--- src/rtl/mem_bus_adapter.sv ---
// mem_bus_adapter: splits 32-bit v810_mem bus cycles into MDW-wide memory beats with programmable waits.
// Optional `MEM_BUS_ADAPTER_SZRQ_EN (MDW=16 only): one beat per request, upper half requested via CTLR_SZRQn.
module mem_bus_adapter #(
  parameter int AW  = 18,
  parameter int MDW = 16,
  parameter int WSW = 4
) (
  input  logic             CLK,
  input  logic             RES,
  input  logic             CE,
  input  logic [WSW-1:0]   WS,
  input  logic [31:0]      CTLR_A,
  input  logic             CTLR_DAn,
  input  logic [3:0]       CTLR_BEn,
  input  logic             CTLR_RW,
  input  logic [31:0]      CTLR_DO,
  output logic [31:0]      CTLR_DI,
  output logic             CTLR_READYn,
  output logic             CTLR_SZRQn,
  output logic             MEM_nCE,
  output logic             MEM_nWE,
  output logic             MEM_nOE,
  output logic [MDW/8-1:0] MEM_nBE,
  output logic [AW-1:0]    MEM_A,
  output logic [MDW-1:0]   MEM_DI,
  input  logic [MDW-1:0]   MEM_DO
);

  localparam int N   = 32 / MDW;
  localparam int BPB = MDW / 8;
  localparam int L   = $clog2(BPB);
  localparam int LN  = $clog2(N);
  localparam int KW  = (N > 1) ? LN : 1;

  typedef enum logic [1:0] {IDLE, BEAT, CAPT, DONE} state_t;

  state_t          state_reg, state_next;
  logic [KW-1:0]   k_reg, k_next;
  logic [WSW-1:0]  wait_reg, wait_next;
  logic [WSW-1:0]  ws_reg, ws_next;
  logic [31:0]     a_reg, a_next;
  logic [31:0]     do_reg, do_next;
  logic [3:0]      ben_reg, ben_next;
  logic            rw_reg, rw_next;
  logic [N-1:0]    mask_reg, mask_next;
  logic            split_reg, split_next;

  logic            ce_n_reg, ce_n_next;
  logic            we_n_reg, we_n_next;
  logic            oe_n_reg, oe_n_next;
  logic [BPB-1:0]  be_n_reg, be_n_next;
  logic [AW-1:0]   mem_a_reg, mem_a_next;
  logic [MDW-1:0]  mem_di_reg, mem_di_next;
  logic            ready_n_reg, ready_n_next;
  logic            szrq_n_reg, szrq_n_next;

  logic [N-1:0]    req_mask;
  logic [KW:0]     req_first;
  logic [KW:0]     adv;
  logic            req_split;
  logic            go;

  // Beat k is active when any of its byte lanes is enabled.
  function automatic logic [N-1:0] beat_mask(input logic [3:0] ben);
    logic [N-1:0] m;
    m = '0;
    for (int b = 0; b < N; b++) m[b] = ~&ben[b*BPB +: BPB];
`ifdef MEM_BUS_ADAPTER_SZRQ_EN
    if (MDW == 16 && m[0]) m = N'(1);
`endif
    return m;
  endfunction

  // Returns {valid, index} of the lowest active beat at or above 'from'.
  function automatic logic [KW:0] first_from(input logic [N-1:0] m, input int from);
    logic [KW:0] r;
    r = '0;
    for (int j = N - 1; j >= 0; j--)
      if (j >= from && m[j]) r = {1'b1, KW'(j)};
    return r;
  endfunction

`ifdef MEM_BUS_ADAPTER_SZRQ_EN
  assign req_split = (MDW == 16) && !(&CTLR_BEn[1:0]) && !(&CTLR_BEn[3:2]);
`else
  assign req_split = 1'b0;
`endif

  always_comb begin
    req_mask  = beat_mask(CTLR_BEn);
    req_first = first_from(req_mask, 0);
    adv       = first_from(mask_reg, int'(k_reg) + 1);
  end

  always_comb begin
    state_next = state_reg;
    k_next     = k_reg;
    wait_next  = wait_reg;
    ws_next    = ws_reg;
    a_next     = a_reg;
    do_next    = do_reg;
    ben_next   = ben_reg;
    rw_next    = rw_reg;
    mask_next  = mask_reg;
    split_next = split_reg;
    go         = 1'b0;
    case (state_reg)
      IDLE: begin
        if (!CTLR_DAn) begin
          a_next     = CTLR_A;
          do_next    = CTLR_DO;
          ben_next   = CTLR_BEn;
          rw_next    = CTLR_RW;
          ws_next    = WS;
          wait_next  = WS;
          mask_next  = req_mask;
          split_next = req_split;
          if (req_first[KW]) begin
            state_next = BEAT;
            k_next     = req_first[KW-1:0];
          end else begin
            state_next = DONE;
          end
        end
      end
      BEAT: begin
        if (wait_reg != '0) wait_next = wait_reg - WSW'(1);
        else if (rw_reg)    state_next = CAPT;
        else                go = 1'b1;
      end
      CAPT:    go = 1'b1;
      DONE:    state_next = IDLE;
      default: state_next = IDLE;
    endcase
    if (go) begin
      if (adv[KW]) begin
        state_next = BEAT;
        k_next     = adv[KW-1:0];
        wait_next  = ws_reg;
      end else begin
        state_next = DONE;
      end
    end
  end

  // Output registers are loaded with the values belonging to the state being entered.
  always_comb begin
    ce_n_next    = 1'b1;
    we_n_next    = 1'b1;
    oe_n_next    = 1'b1;
    be_n_next    = '1;
    mem_a_next   = mem_a_reg;
    mem_di_next  = mem_di_reg;
    ready_n_next = (state_next != DONE);
    szrq_n_next  = !(state_next == DONE && split_next);
    if (state_next == BEAT) begin
      ce_n_next  = 1'b0;
      oe_n_next  = !rw_next;
      we_n_next  = rw_next;
      be_n_next  = ben_next[int'(k_next)*BPB +: BPB];
      mem_a_next = AW'(a_next >> L);
      if (N > 1) mem_a_next[KW-1:0] = k_next;
      if (!rw_next) mem_di_next = do_next[int'(k_next)*MDW +: MDW];
    end
  end

  always_ff @(posedge CLK) begin
    if (RES) begin
      state_reg   <= IDLE;
      k_reg       <= '0;
      wait_reg    <= '0;
      ws_reg      <= '0;
      a_reg       <= '0;
      do_reg      <= '0;
      ben_reg     <= '1;
      rw_reg      <= 1'b1;
      mask_reg    <= '0;
      split_reg   <= 1'b0;
      ce_n_reg    <= 1'b1;
      we_n_reg    <= 1'b1;
      oe_n_reg    <= 1'b1;
      be_n_reg    <= '1;
      mem_a_reg   <= '0;
      mem_di_reg  <= '0;
      ready_n_reg <= 1'b1;
      szrq_n_reg  <= 1'b1;
    end else if (CE) begin
      state_reg   <= state_next;
      k_reg       <= k_next;
      wait_reg    <= wait_next;
      ws_reg      <= ws_next;
      a_reg       <= a_next;
      do_reg      <= do_next;
      ben_reg     <= ben_next;
      rw_reg      <= rw_next;
      mask_reg    <= mask_next;
      split_reg   <= split_next;
      ce_n_reg    <= ce_n_next;
      we_n_reg    <= we_n_next;
      oe_n_reg    <= oe_n_next;
      be_n_reg    <= be_n_next;
      mem_a_reg   <= mem_a_next;
      mem_di_reg  <= mem_di_next;
      ready_n_reg <= ready_n_next;
      szrq_n_reg  <= szrq_n_next;
    end
  end

  // Read-data byte lanes: cleared on accept, loaded from MEM_DO at the edge ending CAPT of their beat.
  for (genvar gi = 0; gi < 4; gi++) begin : g_lane
    logic [7:0] lane_reg;
    always_ff @(posedge CLK) begin
      if (RES) begin
        lane_reg <= '0;
      end else if (CE) begin
        if (state_reg == IDLE && !CTLR_DAn)
          lane_reg <= '0;
        else if (state_reg == CAPT && int'(k_reg) == gi / BPB && !ben_reg[gi])
          lane_reg <= MEM_DO[(gi % BPB)*8 +: 8];
      end
    end
    assign CTLR_DI[gi*8 +: 8] = lane_reg;
  end

  assign MEM_nCE     = ce_n_reg;
  assign MEM_nWE     = we_n_reg;
  assign MEM_nOE     = oe_n_reg;
  assign MEM_nBE     = be_n_reg;
  assign MEM_A       = mem_a_reg;
  assign MEM_DI      = mem_di_reg;
  assign CTLR_READYn = ready_n_reg;
  assign CTLR_SZRQn  = szrq_n_reg;

endmodule

--- config.mk ---
export PLATFORM = asap7
export DESIGN_NAME = mem_bus_adapter
export DESIGN_NICKNAME = d
export VERILOG_FILES = /design/src/rtl/mem_bus_adapter.sv
export SDC_FILE = /design/constraint.sdc
export NUM_CORES = 1
export LEC_CHECK = 0
export ABC_AREA = 0
export BUFFER_PORTS_ARGS = -buffer_cell BUFx2_ASAP7_75t_R
export CAP_MARGIN = 20
export CORE_AREA = 1 1 16.3 16.5
export CORNER = BC
export DETAILED_ROUTE_END_ITERATION = 10
export DIE_AREA = 0 0 17.3 17.5
export HOLD_SLACK_MARGIN = 10.0
export PLACE_DENSITY_LB_ADDON = 0.25
export SETUP_SLACK_MARGIN = 5.0
export SYNTH_ARGS = -nofsm -noshare
export SYNTH_HDL_FRONTEND = slang
export SYNTH_SLANG_ARGS = --single-unit
--- constraint.sdc ---
# times in ps, capacitances in fF
create_clock -name CLK -period 295 [get_ports CLK]
set_clock_uncertainty 15 [all_clocks]
set_input_delay 29.5 -clock CLK [delete_from_list [all_inputs] [get_ports CLK]]
set_output_delay 29.5 -clock CLK [all_outputs]
set_load 1 [all_outputs]
==> impl_metrics.json, run 1 <==
{
  "cp-end-kind": "flip-flop",
  "final_cell_count_no_fill": 1354,
  "num_vias": 8740,
  "drc": 0,
  "ys_types": 29,
  "grt_start_max_net_pins": 68,
  "grt_pass1_wl_mm": 3.63,
  "r2r_start": "state_reg[1]",
  "cellLeakagePower_nw": 89.3,
  "tightest_slew_ps": 141,
  "cts_buffers": 17,
  "startpoint": "state_reg[1]",
  "drtAntennaViolNets": 0,
  "swShare_pct": 26.9,
  "power_mw": 2.08,
  "diodes": 0,
  "power_density_nw_per_um2": 14900,
  "arrival_ps": 316,
  "rsz0062_at_grt": "no",
  "ios": 166,
  "clkPwrFrac_pct": 38.8,
  "timing.rr.end": "g_lane[1].lane_reg[0]",
  "fmaxAchievable_mhz": 3640,
  "drt_pass1_iterations": 5,
  "min_to": "do_reg[24]",
  "worstHoldStart": "CTLR_DO[24]",
  "p_sw_mw": 0.560,
  "dp_cells": 1028,
  "ctsLongestPathBuffers": 2,
  "ys_seq_area_share_pct": 40.5,
  "max_slew_margin_pct": 55.9,
  "die_h_um": 17.5,
  "drtIter0Drc": 227,
  "fin_crit_sh_pct": 93.1,
  "num-fill-cells": 1282,
  "cts_htree_levels": 4,
  "grt_usage_pct": 9.17,
  "sequentialPowerShare_pct": 39.5,
  "die_x_um": 17.3,
  "core_um2": 234,
  "synth_seq_cells": 140,
  "vdd_drop_max_mv": 4.92,
  "syn-cell-area_um2": 101,
  "final_nets": 1320,
  "pwr-share-comb_pct": 21.6,
  "syn_avg_cell_area_um2": 0.124,
  "clkSlewWorstSetupHoldPaths_ps": 12,
  "slew_violations": 0,
  "rows": 57,
  "clock_sinks": 140,
  "syn-num-nets": 905,
  "criticalPathCategory": "flip-flop to flip-flop",
  "cp_max_fo": 21,
  "wl_m4_um": 200,
  "m2_length_um": 969,
  "startpoint_type": "flip-flop",
  "min_period_ps": 275,
  "netlist.area_leader.share_pct": 40.5,
  "rr_worst_depth": 10,
  "cts_tree": "built",
  "routed_wl_mm": 2.38,
  "finalHoldViolCount": 0,
  "grt_pass1_vias": 7943,
  "portBuffers": 150,
  "hpwlAfterDp_mm": 1.44,
  "synthCells": 812,
  "synth_area_leaders": "DFFHQNx1, OA211x2, NAND2x1",
  "synth_warnings": 1,
  "dieArea_um2": 303,
  "insertion_delay_ps": 62,
  "r2r_slack_ps": 20,
  "yosysTopAreaCell": "DFFHQNx1",
  "vias_per_cell": 6.45,
  "final_cell_mix": "BUFx2, DFFHQNx1, INVx1",
  "layout_commonest_cell": "BUFx2",
  "gp_congestion": 0.545,
  "route.m3.wl_mm": 1.10,
  "wl_per_cell_um": 1.76,
  "utilization_pct": 59.5,
  "holdWs_ps": 11.5,
  "setup_viol_count_final": 0,
  "hold_path_depth": 5,
  "cts_resized": 0,
  "internal_power_mw": 1.52,
  "layout-drive-gt1-share_pct": 53.1,
  "clock-root-buffer": "BUFx4",
  "gr-total-overflow": 0,
  "initial_utilization_pct": 43.0,
  "setup_tns_ps": 0,
  "hp-class": "primary input to flip-flop",
  "area_growth_pct": 38.3,
  "status": "completed",
  "drv_cap": 0,
  "worst_ep_required_time_ps": 337
}
how the worst max path moves through the flow:
stage                     cells after the start  slack (ps)               endpoint
after floorplan                               8          51             MEM_DI[10]
after global placement                        7          28              MEM_DI[3]
after detailed placement                      7          28              MEM_DI[3]
after CTS                                    10          24  g_lane[1].lane_reg[0]
after global routing                         10          11  g_lane[1].lane_reg[0]
final                                        10          20  g_lane[1].lane_reg[0]
timing repair:
| item | in CTS | in global routing |
|---|---|---|
| hold endpoints to repair | 135 | 73 |
| setup buffers | 0 | 0 |
| hold buffers | 213 | 81 |
stage by stage:
| stage | worst slack [ps] | instance area (um^2) |
|---|---|---|
| 2_1_floorplan | 51.3 | 101 |
| 3_3_place_gp | 27.8 | 112 |
| 3_5_place_dp | 27.5 | 112 |
| 4_1_cts | 23.9 | 134 |
| 5_1_grt | 11.0 | 139 |
| 6_report | 20.4 | 139 |
power by group through the flow:
| stage | logic (mW) | clock network [mW] | registers (mW) |
|---|---|---|---|
| floorplan | 0.300 | 0 | 0.840 |
| global placement | 0.367 | 0 | 0.844 |
| detailed placement | 0.367 | 0 | 0.844 |
| CTS | 0.421 | 0.812 | 0.823 |
| global route | 0.471 | 0.835 | 0.824 |
| finish | 0.450 | 0.808 | 0.822 |
final cells by class:
class | count | area, um^2 | share of cell area, %
multi-input combinational | 501 | 50.2 | 36.0
sequential | 140 | 40.8 | 29.3
timing repair buffer | 464 | 34.5 | 24.7
clock buffer | 23 | 4.90 | 3.51
inverter | 103 | 4.53 | 3.25
tap | 114 | 3.32 | 2.38
clock inverter | 9 | 1.22 | 0.878
critical path: stages, from the launching register on:
cell,delay (ps)
DFFHQNx1,62
INVx2,19
OR3x1,42
BUFx6f,26
BUFx3,26
AND3x1,17
BUFx2,13
INVx1,5
BUFx2,13
AOI21x1,7
BUFx2,17
logic make-up (layout without fill, tap and decap cells):
kind of cell | after synthesis | count (layout) | share of synthesized area (%)
AO/OA/AOI/OAI | 226 | 226 | 25.5
XOR/XNOR | 1 | 1 | 0.159
buffers and inverters | 171 | 599 | 9.79
flip-flops | 140 | 140 | 40.5
AND/OR/NAND/NOR | 274 | 274 | 24.0
cells in the mapped netlist:
cell and count:
OA21x2 38, NAND2x2 1, AO222x2 1, NOR2x1 55, AND4x2 1, AND2x2 11, AND4x1 6, INVx2 1
AO211x2 3, OA211x2 96, AO221x1 17, AO21x1 44, OR2x2 6, INVx1 102, OAI21x1 1, BUFx6f 3
AND3x1 59, NAND2x1 101, AOI211x1 4, OAI22x1 1, AO22x1 3, BUFx4f 1, AOI21x1 18, BUFx2 55
OR4x1 5, DFFHQNx1 140, OR3x1 29, BUFx3 9, XOR2x2 1
per-layer routing:
| layer | share of wire [%] | track usage, % |
|---|---|---|
| M4 | 8.4 | 2.91 |
| M3 | 46 | 17.3 |
| M7 | 0 | 0 |
| M5 | 4.5 | 3.22 |
| M2 | 41 | 21.5 |
| M6 | 0 | 0 |
(Power assumes the default switching activity.)
==> run 2: changes to the inputs <==
CORE_AREA = 1 1 22.6 12.1   (was 1 1 16.3 16.5)
CTS_BUF_LIST = BUFx4_ASAP7_75t_R   (was unset)
DIE_AREA = 0 0 23.6 13.1   (was 0 0 17.3 17.5)
==> run 2 against run 1 <==
Count of clock-buffer cells in the layout decreased by 5; largest cell class unchanged; fmax is 5.3% higher; cell area down 5.0%; global-route usage up 0.79 points; utilization is 2.6 points lower; first-iteration DRC count is 26% higher; clock power fell by 45%; setup slack improved by 14 ps; routed wire length rose by 7.5%; via count increased by 2.4%; critical endpoint is now g_lane[1].lane_reg[4]; sequential power shrank 0.6%; combinational power about the same.
==> impl_metrics.json, run 2 (synthesis gave the netlist of run 1 again) <==
{
  "diodes": 0,
  "num_vias": 8954,
  "drt_pass1_iterations": 4,
  "cp-end-kind": "flip-flop",
  "cp_max_fo": 43,
  "num-fill-cells": 1241,
  "post-place-ws_ps": 39.9,
  "clock-root-buffer": "BUFx4",
  "grt_start_max_net_pins": 59,
  "swShare_pct": 30.6,
  "critical-path-max-stage-delay_ps": 49,
  "criticalPathCategory": "flip-flop to flip-flop",
  "crit_slowest_cell": "DFFHQNx1",
  "cts_tree": "built",
  "fin_crit_sh_pct": 88.4,
  "critPathBufInv": 3,
  "grt_pass1_vias": 7982,
  "die_h_um": 13.1,
  "layout_commonest_cell": "BUFx2",
  "drtIter0Drc": 286,
  "drc": 0,
  "cts_setup_buffers": 0,
  "stdcell_area_um2": 132,
  "slew_violations": 0,
  "routed_wl_mm": 2.56,
  "rsz0062_at_grt": "no",
  "r2r_start": "state_reg[1]",
  "finalHoldViolCount": 0,
  "pwr-share-comb_pct": 26.1,
  "hp-class": "primary input to flip-flop",
  "gp_congestion": 0.556,
  "area_growth_pct": 31.4,
  "fmaxAchievable_mhz": 3830,
  "ctsLongestPathBuffers": 2,
  "timing.rr.end": "g_lane[1].lane_reg[4]",
  "gr-total-overflow": 0,
  "arrival_ps": 295,
  "drtAntennaViolNets": 0,
  "worstHoldStart": "CTLR_A[4]",
  "dieArea_um2": 309,
  "rr_worst_depth": 7,
  "setup_viol_count_final": 0,
  "worst_ep_required_time_ps": 329,
  "insertion_delay_ps": 57,
  "cellLeakagePower_nw": 83.7,
  "tightest_slew_ps": 131,
  "crit_family": "simple AND/OR/NAND/NOR gates",
  "cts_buffers": 17,
  "r2r_slack_ps": 34,
  "hpwlAfterDp_mm": 1.61,
  "setup_tns_ps": 0,
  "die_x_um": 23.6,
  "dpl-instance-area_um2": 111,
  "utilization_pct": 56.9,
  "portBuffers": 150,
  "status": "completed",
  "layout-drive-gt1-share_pct": 51.5,
  "min_period_ps": 261,
  "clock_sinks": 140,
  "initial_utilization_pct": 43.3,
  "startpoint_type": "flip-flop",
  "min_to": "a_reg[4]",
  "final_nets": 1280,
  "max_slew_margin_pct": 59.2,
  "wl_m4_um": 283,
  "ios": 166,
  "internal_power_mw": 1.19,
  "grt_usage_pct": 9.95,
  "vias_per_cell": 7.00,
  "m2_length_mm": 1.11,
  "core_um2": 233,
  "power_density_nw_per_um2": 12900,
  "grt_pass1_wl_mm": 3.90,
  "route.m3.wl_mm": 1.04,
  "final_cell_mix": "BUFx2, DFFHQNx1, INVx1",
  "drv_cap": 0,
  "wl_per_cell_um": 2.00,
  "cts_htree_levels": 4,
  "cp_cell_sequence": "BUFx3 > AND3x2 > BUFx6f > AND2x2 > OR3x1 > AOI21x1 > BUFx2",
  "holdWs_ps": 14.0,
  "setup_slack_ps": 34.1,
  "sequentialPowerShare_pct": 47.7,
  "rows": 40,
  "vdd_drop_max_mv": 5.31,
  "clkSlewWorstSetupHoldPaths_ps": 19,
  "p_sw_mw": 0.524,
  "clkPwrFrac_pct": 26.2,
  "hold_path_depth": 5
}
==> run 2: cell type report <==
type	instances	area, um^2	area share, %
Multi-Input combinational cell	501	50.2	37.9
Sequential cell	140	40.8	30.8
Timing Repair Buffer	424	31.7	24.0
Inverter	103	4.53	3.42
Tap cell	80	2.33	1.76
Clock buffer	18	1.84	1.39
Clock inverter	14	0.991	0.749
==> run 2: per-layer routing <==
metal | GRT usage [%] | up-vias
M7 | 0 | -
M6 | 0 | 0
M5 | 3.73 | 2
M4 | 3.41 | 134
M3 | 16.7 | 595
M2 | 25.3 | 4715
M1 | - | 3508
==> run 2: metrics by stage <==
stage,power [mW],instances
after floorplan,1.14,812
after global routing,1.76,1280
after CTS,1.70,1239
after global placement,1.22,999
final,1.71,1280
after detailed placement,1.22,999
==> run 2: worst max path at each step <==
stage	startpoint	endpoint	slack, ps	cells past startpoint
2_1_floorplan	wait_reg[1]	MEM_DI[10]	51	8
3_3_place_gp	wait_reg[3]	MEM_DI[3]	42	8
3_5_place_dp	wait_reg[3]	MEM_DI[3]	40	8
4_1_cts	wait_reg[3]	MEM_DI[0]	43	8
5_1_grt	state_reg[1]	g_lane[1].lane_reg[4]	27	7
6_report	state_reg[1]	g_lane[1].lane_reg[4]	34	7
==> run 2: power groups by stage <==
stage / sequential (mW) / clock, mW / combinational, mW
after floorplan: 0.840 / 0 / 0.300
after global placement: 0.843 / 0 / 0.375
after detailed placement: 0.843 / 0 / 0.376
after CTS: 0.818 / 0.451 / 0.432
after global routing: 0.819 / 0.472 / 0.467
final: 0.817 / 0.448 / 0.447
==> run 2: worst register-to-register path, stage by stage, from the launching register on <==
cell and delay (ps):
DFFHQNx1 49, BUFx3 24, AND3x2 22, BUFx6f 19, AND2x2 57, OR3x1 40, AOI21x1 10, BUFx2 17
==> run 2: timing repair <==
item                      4_1_cts  5_1_grt
hold buffers                  208       41
hold endpoints to repair      133       45
resized for setup               0        0
